<file path="src/rtl/atk16_pkg.sv">
// Shared definitions for the memory-side bus controller: MMIO register map,
// controller states and address-decode targets.
package atk16_pkg;

  localparam logic [15:0] MMIO_GPIO_OUT  = 16'hFF00;
  localparam logic [15:0] MMIO_GPIO_IN   = 16'hFF01;
  localparam logic [15:0] MMIO_TIMER_CNT = 16'hFF02;
  localparam logic [15:0] MMIO_TIMER_CMP = 16'hFF03;
  localparam logic [15:0] MMIO_STATUS    = 16'hFF04;

  typedef enum logic [1:0] {
    IDLE  = 2'd0,
    BWAIT = 2'd1,
    ACK   = 2'd2
  } bus_state_e;

  typedef enum logic [1:0] {
    T_BRAM = 2'd0,
    T_MMIO = 2'd1,
    T_NONE = 2'd2
  } target_e;

  function automatic target_e decode_target(input logic [15:0] a, input int unsigned bram_words);
    target_e t;
    if (32'(a) < bram_words) begin
      t = T_BRAM;
    end else if ((a >= MMIO_GPIO_OUT) && (a <= MMIO_STATUS)) begin
      t = T_MMIO;
    end else begin
      t = T_NONE;
    end
    return t;
  endfunction

endpackage

</file>
<file path="src/rtl/mem_bus_if.sv">
// Control-unit to memory-controller request/acknowledge bus.
interface mem_bus_if;
  logic        req;
  logic        we;
  logic [15:0] addr;
  logic [15:0] wdata;
  logic        ack;
  logic [15:0] rdata;
  logic        err;

  modport master (output req, we, addr, wdata, input ack, rdata, err);
  modport slave  (input req, we, addr, wdata, output ack, rdata, err);
endinterface

</file>
<file path="src/rtl/mmio_timer.sv">
// Prescaled 16-bit timer with compare register and sticky match flag.
// A count write restarts the prescaler and suppresses that cycle's compare.
module mmio_timer
  import atk16_pkg::*;
#(
  parameter int unsigned PRESCALE = 100
) (
  input  logic        clk,
  input  logic        rst,
  input  logic        cnt_we_i,
  input  logic        cmp_we_i,
  input  logic        stat_we_i,
  input  logic [15:0] wdata_i,
  output logic [15:0] cnt_o,
  output logic [15:0] cmp_o,
  output logic        flag_o
);

  localparam int unsigned   PW      = (PRESCALE > 1) ? $clog2(PRESCALE) : 1;
  localparam logic [PW-1:0] PSC_MAX = PW'(PRESCALE - 1);
  localparam logic [PW-1:0] PSC_ONE = PW'(1);

  logic [PW-1:0] psc_q, psc_d;
  logic [15:0]   cnt_q, cnt_d, cmp_q, cmp_d;
  logic          flag_q, flag_d;
  logic          tick_s, match_s;

  // Next-state: prescaler wrap, count/compare update, flag set-over-clear.
  always_comb begin
    tick_s  = (psc_q == PSC_MAX);
    psc_d   = tick_s ? {PW{1'b0}} : (psc_q + PSC_ONE);
    cnt_d   = cnt_q;
    match_s = 1'b0;
    if (cnt_we_i) begin
      cnt_d = wdata_i;
      psc_d = {PW{1'b0}};
    end else if (tick_s) begin
      cnt_d   = cnt_q + 16'd1;
      match_s = (cnt_d == cmp_q);
    end else begin
      cnt_d = cnt_q;
    end
    cmp_d = cmp_we_i ? wdata_i : cmp_q;
    if (match_s) begin
      flag_d = 1'b1;
    end else if (stat_we_i && wdata_i[0]) begin
      flag_d = 1'b0;
    end else begin
      flag_d = flag_q;
    end
  end

  // Timer state registers.
  always_ff @(posedge clk or negedge rst) begin
    if (!rst) begin
      psc_q  <= {PW{1'b0}};
      cnt_q  <= 16'h0000;
      cmp_q  <= 16'h0000;
      flag_q <= 1'b0;
    end else begin
      psc_q  <= psc_d;
      cnt_q  <= cnt_d;
      cmp_q  <= cmp_d;
      flag_q <= flag_d;
    end
  end

  assign cnt_o  = cnt_q;
  assign cmp_o  = cmp_q;
  assign flag_o = flag_q;

endmodule

</file>
<file path="src/rtl/mem_bus_ctrl.sv">
// Memory-side bus controller: one request at a time, decoded to BRAM or the
// GPIO/timer window, with BRAM read latency hidden behind a uniform ack.
module mem_bus_ctrl
  import atk16_pkg::*;
#(
  parameter int unsigned BRAM_WORDS = 4096,
  parameter int unsigned PRESCALE   = 100,
  parameter int unsigned GPIO_W     = 8
) (
  input  logic              clk,
  input  logic              rst,
  mem_bus_if.slave          bus,
  output logic [15:0]       bram_addr,
  output logic              bram_we,
  output logic [15:0]       bram_wdata,
  input  logic [15:0]       bram_rdata,
  input  logic [GPIO_W-1:0] gpio_in,
  output logic [GPIO_W-1:0] gpio_out,
  output logic              irq
);

  bus_state_e        state_q;
  target_e           tgt_q, tgt_s;
  logic [15:0]       addr_q, wdata_q, bram_hold_q, rdata_q, mmio_rd_s;
  logic              we_q, ack_q, err_q, mmio_wr_s;
  logic [GPIO_W-1:0] gpio_q, sync1_q, sync2_q;
  logic [15:0]       tcnt_s, tcmp_s;
  logic              tflag_s;

  assign tgt_s      = decode_target(bus.addr, BRAM_WORDS);
  assign bram_addr  = bus.addr;
  assign bram_wdata = bus.wdata;
  assign bram_we    = (state_q == IDLE) && bus.req && bus.we && (tgt_s == T_BRAM);

  // MMIO stores land on the edge that leaves ACK, using the latched request.
  assign mmio_wr_s = (state_q == ACK) && we_q && (tgt_q == T_MMIO);

  mmio_timer #(.PRESCALE(PRESCALE)) u_timer (
    .clk       (clk),
    .rst       (rst),
    .cnt_we_i  (mmio_wr_s && (addr_q == MMIO_TIMER_CNT)),
    .cmp_we_i  (mmio_wr_s && (addr_q == MMIO_TIMER_CMP)),
    .stat_we_i (mmio_wr_s && (addr_q == MMIO_STATUS)),
    .wdata_i   (wdata_q),
    .cnt_o     (tcnt_s),
    .cmp_o     (tcmp_s),
    .flag_o    (tflag_s)
  );

  // MMIO read mux on the latched address.
  always_comb begin
    mmio_rd_s = 16'h0000;
    case (addr_q)
      MMIO_GPIO_OUT:  mmio_rd_s = 16'(gpio_q);
      MMIO_GPIO_IN:   mmio_rd_s = 16'(sync2_q);
      MMIO_TIMER_CNT: mmio_rd_s = tcnt_s;
      MMIO_TIMER_CMP: mmio_rd_s = tcmp_s;
      MMIO_STATUS:    mmio_rd_s = {15'd0, tflag_s};
      default:        mmio_rd_s = 16'h0000;
    endcase
  end

  // Two-flop synchroniser for the asynchronous GPIO pins.
  always_ff @(posedge clk or negedge rst) begin
    if (!rst) begin
      sync1_q <= {GPIO_W{1'b0}};
      sync2_q <= {GPIO_W{1'b0}};
    end else begin
      sync1_q <= gpio_in;
      sync2_q <= sync1_q;
    end
  end

  // Request FSM with registered ack/err/rdata and the GPIO output register.
  always_ff @(posedge clk or negedge rst) begin
    if (!rst) begin
      state_q     <= IDLE;
      tgt_q       <= T_BRAM;
      addr_q      <= 16'h0000;
      wdata_q     <= 16'h0000;
      we_q        <= 1'b0;
      bram_hold_q <= 16'h0000;
      ack_q       <= 1'b0;
      err_q       <= 1'b0;
      rdata_q     <= 16'h0000;
      gpio_q      <= {GPIO_W{1'b0}};
    end else begin
      ack_q   <= 1'b0;
      err_q   <= 1'b0;
      rdata_q <= 16'h0000;
      case (state_q)
        IDLE: begin
          if (bus.req) begin
            addr_q  <= bus.addr;
            wdata_q <= bus.wdata;
            we_q    <= bus.we;
            tgt_q   <= tgt_s;
            state_q <= ((tgt_s == T_BRAM) && !bus.we) ? BWAIT : ACK;
          end else begin
            state_q <= IDLE;
          end
        end
        BWAIT: begin
          bram_hold_q <= bram_rdata;
          state_q     <= ACK;
        end
        ACK: begin
          ack_q <= 1'b1;
          err_q <= (tgt_q == T_NONE);
          if (we_q) begin
            rdata_q <= 16'h0000;
          end else begin
            case (tgt_q)
              T_BRAM:  rdata_q <= bram_hold_q;
              T_MMIO:  rdata_q <= mmio_rd_s;
              default: rdata_q <= 16'h0000;
            endcase
          end
          if (mmio_wr_s && (addr_q == MMIO_GPIO_OUT)) begin
            gpio_q <= wdata_q[GPIO_W-1:0];
          end else begin
            gpio_q <= gpio_q;
          end
          state_q <= IDLE;
        end
        default: state_q <= IDLE;
      endcase
    end
  end

  assign bus.ack   = ack_q;
  assign bus.err   = err_q;
  assign bus.rdata = rdata_q;
  assign gpio_out  = gpio_q;
  assign irq       = tflag_s;

endmodule

</file>
<file path="src/flat_wrapper.sv">
// flat-port wrapper written by rule: the top's interface ports become plain ports
module mem_bus_ctrl_flat import atk16_pkg::*;
#(
  parameter int unsigned BRAM_WORDS = 4096,
  parameter int unsigned PRESCALE   = 100,
  parameter int unsigned GPIO_W     = 8
)
  (clk, rst, bram_addr, bram_we, bram_wdata, bram_rdata, gpio_in, gpio_out, irq, bus_req, bus_we, bus_addr, bus_wdata, bus_ack, bus_rdata, bus_err);
  mem_bus_if bus_i ();
  input  logic clk;
  input  logic rst;
  output logic [15:0] bram_addr;
  output logic bram_we;
  output logic [15:0] bram_wdata;
  input  logic [15:0] bram_rdata;
  input  logic [GPIO_W-1:0] gpio_in;
  output logic [GPIO_W-1:0] gpio_out;
  output logic irq;
  input wire logic [$bits(bus_i.req)-1:0] bus_req;
  input wire logic [$bits(bus_i.we)-1:0] bus_we;
  input wire logic [$bits(bus_i.addr)-1:0] bus_addr;
  input wire logic [$bits(bus_i.wdata)-1:0] bus_wdata;
  output wire logic [$bits(bus_i.ack)-1:0] bus_ack;
  output wire logic [$bits(bus_i.rdata)-1:0] bus_rdata;
  output wire logic [$bits(bus_i.err)-1:0] bus_err;
  assign bus_i.req = bus_req;
  assign bus_i.we = bus_we;
  assign bus_i.addr = bus_addr;
  assign bus_i.wdata = bus_wdata;
  assign bus_ack = bus_i.ack;
  assign bus_rdata = bus_i.rdata;
  assign bus_err = bus_i.err;
  mem_bus_ctrl #(.BRAM_WORDS(BRAM_WORDS), .PRESCALE(PRESCALE), .GPIO_W(GPIO_W)) u_core (.clk(clk), .rst(rst), .bus(bus_i), .bram_addr(bram_addr), .bram_we(bram_we), .bram_wdata(bram_wdata), .bram_rdata(bram_rdata), .gpio_in(gpio_in), .gpio_out(gpio_out), .irq(irq));
endmodule
</file>
<file path="config.mk">
export PLATFORM = ihp-sg13g2
export DESIGN_NAME = mem_bus_ctrl_flat
export DESIGN_NICKNAME = d
export VERILOG_FILES = /design/src/rtl/atk16_pkg.sv /design/src/rtl/mem_bus_if.sv /design/src/rtl/mmio_timer.sv /design/src/rtl/mem_bus_ctrl.sv /design/src/flat_wrapper.sv
export SDC_FILE = /design/constraint.sdc
export NUM_CORES = 1
export LEC_CHECK = 0
export ABC_AREA = 0
export BUFFER_PORTS_ARGS = -buffer_cell sg13g2_buf_4
export CORE_ASPECT_RATIO = 0.8
export CORE_MARGIN = 30
export CORE_UTILIZATION = 54
export CTS_BUF_LIST = sg13g2_buf_16
export CTS_CLUSTER_SIZE = 7
export DETAILED_ROUTE_END_ITERATION = 7
export GPL_ROUTABILITY_DRIVEN = 0
export GPL_TIMING_DRIVEN = 0
export PLACE_DENSITY_LB_ADDON = 0.12
export SKIP_CTS_REPAIR_TIMING = 1
export SYNTH_ARGS = -nofsm -noshare
export SYNTH_HDL_FRONTEND = slang
export SYNTH_SLANG_ARGS = --single-unit
</file>
<file path="constraint.sdc">
create_clock -name clk -period 3.2 [get_ports clk]
set_input_delay 0.64 -clock clk [delete_from_list [all_inputs] [get_ports clk]]
set_output_delay 0.64 -clock clk [all_outputs]
set_load 0.01 [all_outputs]
</file>
<file path="ihp-sg13g2_excerpts/config.mk">
# From ihp-sg13g2/config.mk (excerpt)
# The design's config.mk overrides what is set with ?=.
export DONT_USE_CELLS += \
sg13g2_lgcp_1 \
sg13g2_sighold \
sg13g2_slgcp_1 \
sg13g2_dfrbp_2
export IO_PLACER_V ?= Metal2
export IO_PLACER_H ?= Metal3
export CORE_MARGIN ?= 17.5
export PLACE_DENSITY ?= 0.65
export MIN_ROUTING_LAYER    ?= Metal2
export MAX_ROUTING_LAYER    ?= Metal5
</file>
<file path="ihp-sg13g2_excerpts/tech.lef">
# From ihp-sg13g2/lef/sg13g2_tech.lef (excerpt)
LAYER Metal1
  TYPE ROUTING ;
  DIRECTION HORIZONTAL ;
  PITCH 0.42 ;
  WIDTH 0.16 ;
END Metal1
LAYER Metal2
  TYPE ROUTING ;
  DIRECTION VERTICAL ;
  PITCH 0.48 ;
  WIDTH 0.20 ;
END Metal2
LAYER Metal3
  TYPE ROUTING ;
  DIRECTION HORIZONTAL ;
  PITCH 0.42 ;
  WIDTH 0.20 ;
END Metal3
LAYER Metal4
  TYPE ROUTING ;
  DIRECTION VERTICAL ;
  PITCH 0.48 ;
  WIDTH 0.20 ;
END Metal4
LAYER Metal5
  TYPE ROUTING ;
  DIRECTION HORIZONTAL ;
  PITCH 0.42 ;
  WIDTH 0.20 ;
END Metal5
# From ihp-sg13g2/lef/sg13g2_stdcell.lef (excerpt)
SITE CoreSite
  CLASS CORE ;
  SIZE 0.48 BY 3.78 ;
END CoreSite
</file>
<file path="ihp-sg13g2_excerpts/setRC.tcl">
# From ihp-sg13g2/setRC.tcl (excerpt)
# Resistance in kohm and capacitance in pF, per um of wire. Final timing uses extracted values instead.
set_layer_rc -layer Metal2 -resistance 2.53519E-03 -capacitance 1.69121E-04
set_layer_rc -layer Metal3 -resistance 1.54329E-03 -capacitance 1.82832E-04
set_layer_rc -layer Metal4 -resistance 6.31424E-04 -capacitance 1.66454E-04
set_layer_rc -layer Metal5 -resistance 6.84051E-04 -capacitance 8.57431E-05
set_wire_rc -signal -resistance 2.07259E-03 -capacitance 1.73072E-04
set_wire_rc -clock -resistance 2.48603E-03 -capacitance 1.44812E-04
</file>
<file path="ihp-sg13g2_excerpts/cells.lib">
/* Excerpt of the cell library that the flow read, with its values unchanged. Cells: for some kinds
   of gate, the type with the most total area after synthesis of the first run. It also covers part
   of the worst setup path after layout of the first run. Delay tables are given for some arcs of
   that path, cut to the rows and columns near its slews and loads. Everything else is left out. */
/* ihp-sg13g2/lib/sg13g2_stdcell_typ_1p20V_25C.lib */
library (sg13g2_stdcell_typ_1p20V_25C) {
  delay_model : table_lookup;
  capacitive_load_unit (1,pf);
  leakage_power_unit : "1pW";
  time_unit : "1ns";
  voltage_unit : "1V";
  nom_temperature : 25;
  nom_voltage : 1.2;
  operating_conditions (sg13g2_stdcell_typ_1p20V_25C) {
    process : 1;
    temperature : 25;
    voltage : 1.2;
  }
  lu_table_template (TIMING_DELAY_7x7ds1) {
    variable_1 : input_net_transition;
    variable_2 : total_output_net_capacitance;
  }
  cell (sg13g2_and3_1) {
    area : 12.7008;
    pin (X) {
      direction : "output";
      function : "(A*B*C)";
      timing () {
        related_pin : "B";
        timing_sense : positive_unate;
        timing_type : combinational;
        cell_rise (TIMING_DELAY_7x7ds1) {
          index_1 ("0.0966, 0.174");
          index_2 ("0.001, 0.0234");
          values ( \
            "0.129781, 0.205969", \
            "0.152556, 0.230409" \
          );
        }
      }
    }
    pin (A) {
      direction : "input";
      capacitance : 0.00253572;
    }
    pin (B) {
      direction : "input";
      capacitance : 0.00251441;
    }
    pin (C) {
      direction : "input";
      capacitance : 0.00252248;
    }
  }
  cell (sg13g2_buf_1) {
    area : 7.2576;
    cell_leakage_power : 110.317;
    pin (X) {
      direction : "output";
      function : "A";
      timing () {
        related_pin : "A";
        timing_sense : positive_unate;
        timing_type : combinational;
        cell_rise (TIMING_DELAY_7x7ds1) {
          index_1 ("0.0186, 0.0966, 0.174, 0.3294, 0.6408");
          index_2 ("0.001, 0.0234, 0.039, 0.0648");
          values ( \
            "0.0497009, 0.115315, 0.158891, 0.230819", \
            "0.0829743, 0.149228, 0.192875, 0.26469", \
            "0.103788, 0.170779, 0.214343, 0.286279", \
            "0.132908, 0.202704, 0.246186, 0.317797", \
            "0.172056, 0.249008, 0.292117, 0.363637" \
          );
        }
      }
    }
    pin (A) {
      direction : "input";
      capacitance : 0.00226339;
    }
  }
  cell (sg13g2_buf_4) {
    area : 14.5152;
    pin (X) {
      direction : "output";
      function : "A";
      timing () {
        related_pin : "A";
        timing_sense : positive_unate;
        timing_type : combinational;
        cell_rise (TIMING_DELAY_7x7ds1) {
          index_1 ("0.0186, 0.0966, 0.174");
          index_2 ("0.001, 0.0936");
          values ( \
            "0.0708627, 0.146472", \
            "0.112562, 0.189354", \
            "0.142069, 0.221334" \
          );
        }
      }
    }
    pin (A) {
      direction : "input";
      capacitance : 0.00370215;
    }
  }
  cell (sg13g2_dfrbpq_1) {
    area : 48.9888;
    cell_leakage_power : 510.516;
    pin (Q) {
      direction : "output";
      function : "IQ";
    }
    pin (CLK) {
      direction : "input";
      capacitance : 0.00276968;
    }
    pin (D) {
      direction : "input";
      capacitance : 0.00141962;
    }
    pin (RESET_B) {
      direction : "input";
      capacitance : 0.00508666;
    }
    ff (IQ,IQN) {
      clear : "RESET_B'";
      clocked_on : "CLK";
      next_state : "D";
    }
  }
  cell (sg13g2_inv_1) {
    area : 5.4432;
    pin (Y) {
      direction : "output";
      function : "!(A)";
      timing () {
        related_pin : "A";
        timing_sense : negative_unate;
        timing_type : combinational;
        cell_fall (TIMING_DELAY_7x7ds1) {
          index_1 ("0.0186, 0.0966");
          index_2 ("0.001, 0.0234, 0.039");
          values ( \
            "0.0198838, 0.0721482, 0.106608", \
            "0.0396842, 0.11785, 0.155482" \
          );
        }
      }
    }
    pin (A) {
      direction : "input";
      capacitance : 0.00286745;
    }
  }
  cell (sg13g2_mux2_1) {
    area : 18.144;
    cell_leakage_power : 246.339;
    pin (X) {
      direction : "output";
      function : "(!S*A0)+(S*A1)";
    }
    pin (A0) {
      direction : "input";
      capacitance : 0.00278055;
    }
    pin (A1) {
      direction : "input";
      capacitance : 0.00288461;
    }
    pin (S) {
      direction : "input";
      capacitance : 0.00505031;
    }
  }
  cell (sg13g2_nor3_1) {
    area : 9.072;
    pin (Y) {
      direction : "output";
      function : "!(A+B+C)";
      timing () {
        related_pin : "C";
        timing_sense : negative_unate;
        timing_type : combinational;
        cell_rise (TIMING_DELAY_7x7ds1) {
          index_1 ("0.0186, 0.0966");
          index_2 ("0.0234, 0.039");
          values ( \
            "0.255903, 0.392517", \
            "0.28532, 0.42247" \
          );
        }
      }
    }
    pin (A) {
      direction : "input";
      capacitance : 0.00301098;
    }
    pin (B) {
      direction : "input";
      capacitance : 0.00302226;
    }
    pin (C) {
      direction : "input";
      capacitance : 0.00289876;
    }
  }
}
</file>
# Yosys cells after proc, flatten, opt, wreduce, memory -nomap -nowiden

Cells that the tools add are included.
W data, S select, Z words.

Register bits after elaboration: 135
Input bits: 60
Output and inout bits: 60
Word-level logic and storage cells: 71

$add $sub $neg: 2
Magnitude comparators: 3
Equality and inequality tests: 11
Muxes and demuxes: 19
Reductions and logical operators: 20

Operator list:

| operator                | number |
|---|---|
| $eq A16 B16 Y1 const B  | 5 |
| $pmux W16 S5            | 1 |
| $mux W16                | 4 |
| $pmux W16 S2            | 1 |
| $add A16 B1 Y16 const B | 1 |
| $eq A16 B16 Y1          | 1 |
| $ge A16 B16 Y1 const B  | 1 |
| $le A16 B16 Y1 const B  | 1 |
| $lt A16 B13 Y1 const B  | 1 |
| $mux W7                 | 2 |
| $logic_and A1 B1 Y1     | 12 |
| $mux W2                 | 4 |
| $add A7 B1 Y7 const B   | 1 |
| $eq A7 B7 Y1 const B    | 1 |
| $logic_not A2 Y1        | 3 |
| $mux W1                 | 6 |
| $eq A2 B1 Y1 const B    | 2 |
| $eq A2 B2 Y1 const B    | 2 |
| $pmux W2 S2             | 1 |
| $reduce_and A2 Y1       | 2 |
| $reduce_bool A2 Y1      | 2 |
| $logic_not A1 Y1        | 1 |

# Longest topological paths before layout

Gate-level depths: netlist of the first run.

Word-level depth: 9
Gate-level depth with buffers: 9

# Modules after synthesis

Synthesis of the first run repeated with hierarchy kept, for this count alone.

Cells, all modules: 598
Area, all modules: 11788.1 µm²

Modules (own cells, without submodules):

| module       | times used | cells each | area an instance (µm²) |
|---|---|---|---|
| mem_bus_ctrl | 1          | 356        | 7620.4 |
| mmio_timer   | 1          | 242        | 4167.6 |

# Worst setup path before layout of the first run

Ideal clock, no wire load.

Kind: in2out
Start point: input bus_req
End point: output bram_we
Arrival: 1.204 ns
Required time: 2.560 ns
Path slack: 1.356 ns
Stages: 4
Path buffers: 1
Cells stage by stage: inv_1 nor3_1 buf_1 and3_1

Word-level cells in the longest chain between the ends: 3

Ends and longest elaborated chain:

| item                              | line               | RTL |
|---|---|---|
| start: declaration                | flat_wrapper.sv:19 | `input wire logic [$bits(bus_i.req)-1:0] bus_req;` |
| $logic_and A1 B1 Y1 (3 in series) | mem_bus_ctrl.sv:33 | `assign bram_we = (state_q == IDLE) && bus.req && bus.we && (tgt_s == T_BRAM);` |
| end: declaration                  | flat_wrapper.sv:13 | `output logic bram_we;` |

Every way passes these cells.

# Final worst setup path of the first run

Same ends and word-level chain as after synthesis.

# The excerpt's cells in the synthesized netlist of the first run

Cells by type:

| cell type                     | number | total area (µm²) |
|---|---|---|
| dfrbpq_1                      | 135    | 6613.5 |
| mux2_1                        | 84     | 1524.1 |
| buf_1                         | 57     | 413.7 |
| inv_1                         | 14     | 76.2 |
| nor3_1                        | 8      | 72.6 |
| and3_1                        | 1      | 12.7 |
| types not in the excerpt (25) | 256    | 2835.3 |
| total                         | 555    | 11548.1 |

# Slew, load and delay along the final worst setup path of the first run

Extracted parasitics: loads include the wires, and delays are computed at the effective capacitance, not at the whole load.

Kind: in2out
Arrival at the input port: 0.6400 ns

Arc by arc:

| cell type | pins   | transitions  | wire delay to the input (ns) | slew at the input (ns) | load (pF) | cell delay (ns) | output arrival (ns) |
|---|---|---|---|---|---|---|---|
| buf_4     | A to X | rise to rise | 0.0002                       | 0.0003                 | 0.0040    | 0.0635          | 0.7037 |
| inv_1     | A to Y | rise to fall | 0.0000                       | 0.0212                 | 0.0037    | 0.0270          | 0.7308 |
| nor3_1    | C to Y | fall to rise | 0.0000                       | 0.0181                 | 0.0281    | 0.2969          | 1.0277 |
| buf_1     | A to X | rise to rise | 0.0006                       | 0.3741                 | 0.0167    | 0.1882          | 1.2164 |
| buf_1     | A to X | rise to rise | 0.0002                       | 0.0820                 | 0.0411    | 0.1922          | 1.4088 |
| and3_1    | B to X | rise to rise | 0.0004                       | 0.1726                 | 0.0052    | 0.1667          | 1.5759 |
| buf_4     | A to X | rise to rise | 0.0000                       | 0.0450                 | 0.0205    | 0.1008          | 1.6768 |

Arrival: 1.6773 ns
Required time: 2.5600 ns
Path slack: 0.8827 ns

==> results of run 1 <==
-- final cells by class --
class / count / area (sq um) / share of cell area (%)
clock buffers: 49 / 2220 / 14.0
inverters: 14 / 76.2 / 0.481
plain buffers: 70 / 611 / 3.86
multi-input cells: 336 / 4250 / 26.8
flip-flops and latches: 135 / 6610 / 41.8
repair buffers: 160 / 2020 / 12.8
clock inverters: 7 / 38.1 / 0.241
-- final timing paths --
kind,start,end,cells past startpoint
hold reg to reg,u_core.sync1_q[4]$_DFF_PN0_,u_core.sync2_q[4]$_DFF_PN0_,0
hold / removal,u_core.sync1_q[4]$_DFF_PN0_,u_core.sync2_q[4]$_DFF_PN0_,0
min in group asynchronous,rst,u_core.bram_hold_q[2]$_DFFE_PN0P_,3
setup / recovery,bus_req,bram_we,7
setup reg to reg,u_core.addr_q[6]$_DFFE_PN0P_,u_core.u_timer.cnt_o[5]$_DFFE_PN0P_,9
max in group asynchronous,rst,u_core.gpio_out[3]$_DFFE_PN0P_,5
-- cell usage after synthesis (all sizes together) --
cell type,instances
mux4,7
nand2,36
nor2b,11
or3,2
buf,70
and4,4
and3,1
inv,14
nand4,16
nor3,9
mux2,84
o21ai,29
and2,6
nand2b,8
dfrbpq,135
or4,3
xnor2,21
nor4,12
xor2,11
nor2,30
a22oi,16
nand3,15
a21o,3
or2,4
a21oi,5
nand3b,3
-- sequential cells by signal (all words and copies together), names as in the netlist --
name,cells
u_core.addr_q,16
u_core.bram_hold_q,16
u_core.bus.rdata,16
u_core.u_timer.cmp_o,16
u_core.u_timer.cnt_o,16
u_core.wdata_q,16
u_core.gpio_out,8
u_core.sync1_q,8
u_core.sync2_q,8
u_core.u_timer.psc_q,7
u_core.state_q,2
u_core.tgt_q,2
u_core.bus.ack,1
u_core.bus.err,1
u_core.u_timer.flag_o,1
u_core.we_q,1
-- per-stage QoR --
step / cells / setup slack, ns / utilization (%) / power, W / hold WS, ns
floorplan: 555 / 1.36 / - / 0.00260 / 0.184
global route: 771 / 0.829 / 75.5 / 0.00581 / 0.189
detailed placement: 715 / 0.920 / 64.7 / 0.00275 / 0.185
global placement: 674 / 1.03 / 63.3 / 0.00274 / 0.185
CTS: 771 / 0.887 / 75.5 / 0.00570 / 0.188
finish: 771 / 0.883 / 75.5 / 0.00569 / 0.188
-- where the power goes --
part	switching (W)	total, W	internal [W]
logic	0.000118	0.000290	0.000171
registers	0.0000502	0.00245	0.00240
clock network	0.000731	0.00295	0.00222
-- critical path, stage by stage --
cell    delay [ns]
buf_4         0.06
inv_1         0.03
nor3_1        0.30
buf_1         0.19
buf_1         0.19
and3_1        0.17
buf_4         0.10
-- cell usage in the layout, fill, tap and decap left out, types with 5 or more instances in the layout --
cell type	n
dfrbpq_1	135
buf_4	119
buf_1	98
mux2_1	84
buf_16	50
nand2_1	36
nor2_1	30
o21ai_1	29
inv_1	21
xnor2_1	21
nand4_1	16
a22oi_1	16
nand3_1	15
nor2b_1	11
xor2_1	11
nor4_1	10
buf_2	9
nor3_1	8
nand2b_1	8
mux4_1	7
and2_1	6
a21oi_1	5
-- kinds of logic after synthesis --
logic type,Yosys count,share of synthesized area [%]
AOI/OAI and AO/OA,53,4.50
xor gates and xnor gates,32,4.02
buffers and inverters,84,5.95
DFF,135,57.3
muxes,91,15.5
and+or+nand+nor,160,12.7
-- per-layer routing --
metal | share of wire, % | vias up | global-route usage, % | wire [microns]
Metal1 | - | 2455 | - | -
Metal5 | 0 | - | 0 | 0
Metal2 | 53 | 2239 | 19.5 | 13500
Metal3 | 46 | 80 | 13.3 | 11700
Metal4 | 1.8 | 0 | 0.102 | 473
==> reports/results.tsv, run 1 <==
metric	value	unit
first_pass_iters	4	
row_count	34	
post-route-min-period	2.32	ns
cts.reportedPaths.clkPinSlew	0.02	ns
fin_setup_tns	0	ns
vdd_ir_drop_max	17000	uV
portBuffers	119	
synth_area	0.0115	sq mm
failed_checks	fanout limit	
drive_above_1_share	23.9	%
drtIter0Drc	242	
maxSlewHeadroom	82.7	%
cts_tree	built	
grt_overflow	0	
fin_crit_sh	72.4	%
routed_wl	25700	microns
worstPathRequired	2.56	ns
crit_arrival	1.68	ns
root_buffer	buf_16	
final_area	0.0158	sq mm
drc	0	
total_leakage_power	480	nW
fmax	432	MHz
syn2layout_area_growth	37.1	%
finalHoldViolCount	0	
maxCapViolations	0	
synth_area_per_cell	20.8	sq um
drv_fanout	1	
drv_slew	0	
reg2reg_slack	1.30	ns
nWellTaps	0	
rsz0062_at_grt	false	
cts_sinks	135	
cp-start-kind	primary input	
antenna_found_initial	0	
grt_pass1_vias	5110	
io_pins	120	
status	complete, but fails checks	
num_vias	4774	
grt_pass1_wl	39000	microns
die_h	191	microns
yosysSeqAreaShare	57.3	%
postPlaceCellArea	0.0136	sq mm
synth_cell_types	31	
syn_nets	615	
fillers	816	
nets	826	
synth_top_area_share	57.3	%
synth_top_cell_by_area	dfrbpq_1	
synthTopCellsByArea	dfrbpq_1 (57%), mux2_1 (13%), buf_1 (3.6%), xnor2_1 (2.6%), mux4_1 (2.3%)	
critPathCaptureType	output pin	
powerDensity	359	mW/mm^2
grt_usage	8.04	%
critPathMaxFanout	8	
dp_hpwl	19500	microns
clkLatencyLatePin	0.29	ns
viasPerCell	6.19	
drt.antenna.violating_nets	0	
setup_viol	0	
fp.dieArea	0.0426	sq mm
ys_warn_count	1	
grt_max_degree	17	
synthCells	555	
critPathKind	in -> out	
fin_skew	0.00664	ns
synth.ff_latch_count	135	
clock_path_buffers	3	
cts_max_level	5	
worstMarginPinSlew	0.433	ns
die_w	224	microns
start_util	55.1	%
num_antenna_cells	0	
avgRoutedWirePerCell	33.3	microns
cts_buffers	49	
hold_class	reg -> reg	
core_area	0.0210	sq mm
(Power assumes the default switching activity.)
==> run 2, diff against run 1 <==
--- a/config.mk
+++ b/config.mk
@@ -5,11 +5,11 @@
 export SDC_FILE = /design/constraint.sdc
 export NUM_CORES = 1
 export LEC_CHECK = 0
-export ABC_AREA = 0
+export ABC_AREA = 1
 export BUFFER_PORTS_ARGS = -buffer_cell sg13g2_buf_4
 export CORE_ASPECT_RATIO = 0.8
 export CORE_MARGIN = 30
-export CORE_UTILIZATION = 54
+export CORE_UTILIZATION = 50
 export CTS_BUF_LIST = sg13g2_buf_16
 export CTS_CLUSTER_SIZE = 7
 export DETAILED_ROUTE_END_ITERATION = 7
==> constraint.sdc (replaced) <==
create_clock -name clk -period 1.96 [get_ports clk]
set_input_delay 0.392 -clock clk [delete_from_list [all_inputs] [get_ports clk]]
set_output_delay 0.392 -clock clk [all_outputs]
set_load 0.01 [all_outputs]
==> run 2 against run 1 <==
Compared with the run above:
- the run still ends with fanout limit unresolved
- via count rose by 11%
- clock power rose by 64%
- area after synthesis fell by 3.5%
- global-route usage barely moved
- critical path type is now reg -> reg
==> reports/results.tsv, run 2 <==
metric	value	unit
fmax	514	MHz
synth_ff_type	dfrbpq_1	
path_cells	buf_8 -> nand2_2 -> nor3_2 -> nand3_1 -> nor3_2 -> nand3_1 -> nor2_2 -> buf_1 -> nand2_1 -> nand2b_1 -> nand2_1 -> nand2_1 -> nand3_1 -> nor3_2 -> nand3_1 -> nand2_1	
io_pins	120	
die_w	227	microns
die_h	194	microns
synth_area_per_cell	17.5	sq um
num_antenna_cells	0	
critPathKind	reg -> reg	
routed_wl	26800	microns
reg2reg_depth	16	
viasPerCell	6.00	
syn2layout_area_growth	40.7	%
failed_checks	fanout limit	
synth_top_cell_by_area	dfrbpq_1	
clkLatencyLatePin	0.28	ns
drv_fanout	1	
p_int	0.00785	W
synth_top_area_share	59.3	%
critPathMaxFanout	5	
path_buf_inv	2	
finalHoldViolCount	0	
rsz0062_at_grt	true	
cts_tree	built	
drtIter0Drc	341	
grt_util_metal2	20.4	%
yosysSeqAreaShare	59.3	%
maxSlewHeadroom	83.3	%
synth.ff_latch_count	135	
post-route-min-period	1.95	ns
num_vias	5277	
cts.reportedPaths.clkPinSlew	0.02	ns
use_metal3	12.8	%
hold_depth	0	
grt_overflow	0	
synth_cell_types	26	
holdWs	0.189	ns
grt_pass1_wl	39400	microns
cp_num_cells	16	
portBuffers	119	
fp.dieArea	0.0439	sq mm
setup_viol	0	
total_power	0.00937	W
use_metal4	0.0305	%
drv_slew	0	
synthTopCellsByArea	dfrbpq_1 (59%), nand2_1 (6.4%), mux2_1 (5.2%), o21ai_1 (3.7%), a22oi_1 (3.6%)	
slowest_delay	0.21	ns
fin_crit_sh	99.3	%
yosysMostFrequentCell	dfrbpq_1	
p_sw_share	16.2	%
final_common_cell	dfrbpq_1	
dp_hpwl	20700	microns
synth.cells.most_frequent	dfrbpq_1 (135), nand2_1 (99), inv_1 (58)	
syn_nets	698	
worstPathRequired	2.12	ns
cp-start-kind	register	
crit_path_top_delay_cell	nand3_1	
clock_path_buffers	3	
cts_buffers	49	
total_leakage_power	543	nW
synthCells	638	
ys_warn_count	1	
avgRoutedWirePerCell	30.5	microns
clock_power_share	51.5	%
fin_cells	880	
grt_busiest_layer	Metal2	
grt_usage	8.09	%
p_comb_share	4.9	%
critPathCaptureType	register	
p_sw	0.00152	W
antenna_found_initial	0	
layout_common_cells	dfrbpq_1 (133), buf_4 (121), buf_1 (113), nand2_1 (99), inv_1 (63)	
grt_max_degree	17	
root_buffer	buf_16	
worstMarginPinSlew	0.418	ns
p_seq_share	43.5	%
dpl.cell_count	799	
maxCapViolations	0	
drt.antenna.violating_nets	0	
nets	935	
powerDensity	597	mW/mm^2
status	complete, but fails checks	
crit_arrival	2.11	ns
drive_above_1_share	22.5	%
fin_skew	0.00756	ns
hold_class	reg -> reg	
drc	0	
core_area	0.0220	sq mm
cts_max_level	5	
grt_pass1_vias	5292	
vdd_ir_drop_max	13500	uV
row_count	35	
synth_area	0.0111	sq mm
critPathTopFamily	simple AND/OR/NAND/NOR gates	
nWellTaps	0	
cts_sinks	135	
start_util	50.6	%
first_pass_iters	4	
==> run 2: worst paths after layout <==
path	slack, ns	start	end
min reg2reg	0.19	u_core.sync1_q[4]$_DFF_PN0_	u_core.sync2_q[4]$_DFF_PN0_
max reg2reg	0.01	u_core.u_timer.cnt_o[1]$_DFFE_PN0P_	u_core.u_timer.flag_o$_DFFE_PN0P_
min	0.19	u_core.sync1_q[4]$_DFF_PN0_	u_core.sync2_q[4]$_DFF_PN0_
max in group asynchronous	0.81	rst	u_core.bus.rdata[15]$_DFF_PN0_
min in group asynchronous	0.48	rst	u_core.wdata_q[2]$_DFFE_PN0P_
max	0.01	u_core.u_timer.cnt_o[1]$_DFFE_PN0P_	u_core.u_timer.flag_o$_DFFE_PN0P_
==> run 2: layout make-up <==
type,count,area [sq um]
multi-input combinational,390,3840
clock buffer,49,2220
timing repair buffer,186,2240
clock inverter,7,38.1
buffer,55,417
fill,968,6340
sequential,135,6620
inverter,58,319
==> run 2: logic make-up (layout without fill, tap and decap cells) <==
| kind of cell | count (synthesis) | in the layout | synth area share, % |
|---|---|---|---|
| and+or+nand+nor | 218 | 218 | 15.9 |
| DFF | 135 | 135 | 59.3 |
| AOI/OAI and AO/OA | 125 | 125 | 11.1 |
| buffers and inverters | 113 | 355 | 6.58 |
| muxes | 32 | 32 | 5.21 |
| xor gates and xnor gates | 15 | 15 | 1.95 |
==> run 2: per-stage QoR <==
| stage | utilization, % | area, sq um | setup TNS, ns | setup WS (ns) |
|---|---|---|---|---|
| final | 71.2 | 15700 | 0 | 0.0144 |
| after floorplan | - | 11100 | 0 | 0.377 |
| after CTS | 70.1 | 15400 | -7.98 | -0.473 |
| after detailed placement | 59.8 | 13200 | -6.66 | -0.446 |
| after global placement | 58.4 | 12900 | -1.25 | -0.129 |
| after global routing | 71.2 | 15700 | -0.112 | -0.108 |
==> run 2: power groups by stage <==
stage          Combinational, W  Clock, W  Sequential, W
6_report               0.000462   0.00483        0.00408
4_1_cts                0.000470   0.00484        0.00409
5_1_grt                0.000512   0.00498        0.00410
3_5_place_dp           0.000465         0        0.00411
2_1_floorplan          0.000204         0        0.00408
3_3_place_gp           0.000434         0        0.00410
==> run 2: metal layers <==
metal / up-vias / wire, microns
Metal5: - / 62
Metal4: 4 / 881
Metal3: 166 / 11700
Metal2: 2402 / 14200
Metal1: 2705 / -
==> run 3, diff against run 2 <==
--- a/config.mk
+++ b/config.mk
@@ -9,8 +9,8 @@
 export BUFFER_PORTS_ARGS = -buffer_cell sg13g2_buf_4
 export CORE_ASPECT_RATIO = 0.8
 export CORE_MARGIN = 30
-export CORE_UTILIZATION = 50
-export CTS_BUF_LIST = sg13g2_buf_16
+export CORE_UTILIZATION = 51
+export CTS_BUF_LIST = sg13g2_buf_4 sg13g2_buf_8
 export CTS_CLUSTER_SIZE = 7
 export DETAILED_ROUTE_END_ITERATION = 7
 export GPL_ROUTABILITY_DRIVEN = 0
==> run 3 against run 2 <==
Compared with the run above:
- the run still ends with fanout limit unresolved
- maximum frequency increased by 4.3%
- global-route usage down 0.073 points
- highest routed layer unchanged
- utilization is 2.2 points lower
- first-iteration DRC count rose by 1.2%
- clock power down 43%
- wire length fell by 1.4%
- critical endpoint unchanged
- register-to-register slack improved by 0.08 ns
- total power decreased by 22%
- sequential share of layout area is 3.2 points higher
- cell area down 6.9%
- cell count down 0.23%
==> reports/results.tsv, run 3 (same netlist as run 2, synthesis figures left out) <==
metric	value	unit
avgRoutedWirePerCell	30.1	microns
viasPerCell	6.03	
first_pass_iters	5	
cts.reportedPaths.clkPinSlew	0.03	ns
root_buffer	buf_8	
grt_usage	8.02	%
clkLatencyLatePin	0.30	ns
syn2layout_area_growth	31.0	%
powerDensity	498	mW/mm^2
num_vias	5297	
worstPathRequired	2.14	ns
core_area	0.0212	sq mm
maxCapViolations	0	
drt.antenna.violating_nets	0	
nWellTaps	0	
setup_ws	0.0942	ns
fmax	536	MHz
hold_class	in -> reg	
critPathCaptureType	register	
crit_arrival	2.05	ns
post-route-min-period	1.87	ns
p_seq_share	56.1	%
drc	0	
fin_cells	878	
postPlaceCellArea	0.0132	sq mm
die_h	192	microns
r2r-start	u_core.u_timer.cnt_o[3]$_DFFE_PN0P_	
setup_viol	0	
io_pins	120	
grt_max_degree	17	
routed_wl	26400	microns
num_antenna_cells	0	
final_area	0.0146	sq mm
critPathMaxFanout	4	
drive_above_1_share	22.2	%
multiInputGateArea	0.00382	sq mm
pre_cts_slack	-0.204	ns
fin_skew	0.00828	ns
critPathKind	reg -> reg	
maxSlewHeadroom	85.9	%
p_comb_share	6.4	%
cp-start-kind	register	
start_util	52.7	%
failed_checks	fanout limit	
grt_pass1_wl	39100	microns
fillers	967	
regArea	0.00662	sq mm
grt_pass1_vias	5349	
holdCritStartpoint	gpio_in[5]	
dp_hpwl	20800	microns
fp.dieArea	0.0433	sq mm
dpl.cell_count	800	
p_sw	0.00121	W
die_w	225	microns
cp-startpoint	u_core.u_timer.cnt_o[3]$_DFFE_PN0P_	
cts_max_level	5	
drv_slew	0	
cts_buffers	49	
p_int	0.00606	W
holdWs	0.180	ns
drv_fanout	1	
layout_common_cells	dfrbpq_1 (132), buf_4 (123), buf_1 (111), nand2_1 (97), inv_1 (65)	
worstMarginPinSlew	0.352	ns
drtIter0Drc	345	
cts_sinks	135	
portBuffers	119	
nets	933	
fin_setup_tns	0	ns
final_common_cell	dfrbpq_1	
grt_overflow	0	
cts_tree	built	
finalHoldViolCount	0	
row_count	34	
status	complete, but fails checks	
fin_crit_sh	95.2	%
clock_power_share	37.5	%
antenna_found_initial	0	
clock_path_buffers	3	
vdd_ir_drop_max	9230	uV
total_leakage_power	526	nW
p_sw_share	16.6	%
## run 3: path summary, 6_finish.rpt
kind	endpoint	slack (ns)	cells past startpoint
worst max-delay path	u_core.u_timer.flag_o$_DFFE_PN0P_	0.09	15
worst min-delay path	u_core.sync1_q[5]$_DFF_PN0_	0.18	1
worst max register to register	u_core.u_timer.flag_o$_DFFE_PN0P_	0.09	15
worst min register to register	u_core.sync2_q[2]$_DFF_PN0_	0.18	0
max in group asynchronous	u_core.addr_q[1]$_DFFE_PN0P_	0.75	5
min in group asynchronous	u_core.sync1_q[3]$_DFF_PN0_	0.64	3
## run 3: layout make-up
| cell class | count | area share (%) |
|---|---|---|
| sequential | 135 | 45.3 |
| multi-input combinational | 390 | 26.2 |
| timing repair buffer | 185 | 15.5 |
| clock buffer | 49 | 7.91 |
| buffer | 54 | 2.70 |
| inverter | 58 | 2.16 |
| clock inverter | 7 | 0.261 |
## run 3: layer usage
layer,vias up,routed length [microns],global-route usage [%]
Metal5,-,56,0
Metal4,9,897,0
Metal3,162,12100,13.3
Metal2,2432,13400,19.5
Metal1,2694,-,-
## run 3: metrics by stage
stage,total power [W],util (%)
2_1_floorplan,0.00428,-
3_3_place_gp,0.00453,60.9
3_5_place_dp,0.00457,62.3
4_1_cts,0.00729,68.0
5_1_grt,0.00748,69.0
6_report,0.00727,69.0
## run 3: worst max-delay path, stage by stage, from the launching register on
cell      delay [ns]
dfrbpq_1        0.23
inv_1           0.09
nor3_2          0.11
nand3_1         0.13
nor3_2          0.16
nand3_1         0.12
buf_4           0.11
nor2_2          0.06
nand3_1         0.08
buf_4           0.10
buf_1           0.07
nand3_1         0.04
nand3_1         0.10
nor3_2          0.11
nand3_1         0.18
nand2_1         0.06
## run 3: power groups by stage
stage | clock network, W | registers, W | logic (W)
after floorplan | 0 | 0.00408 | 0.000204
after global placement | 0 | 0.00410 | 0.000435
after detailed placement | 0 | 0.00410 | 0.000468
after CTS | 0.00274 | 0.00407 | 0.000473
after global routing | 0.00287 | 0.00409 | 0.000517
final | 0.00273 | 0.00407 | 0.000466
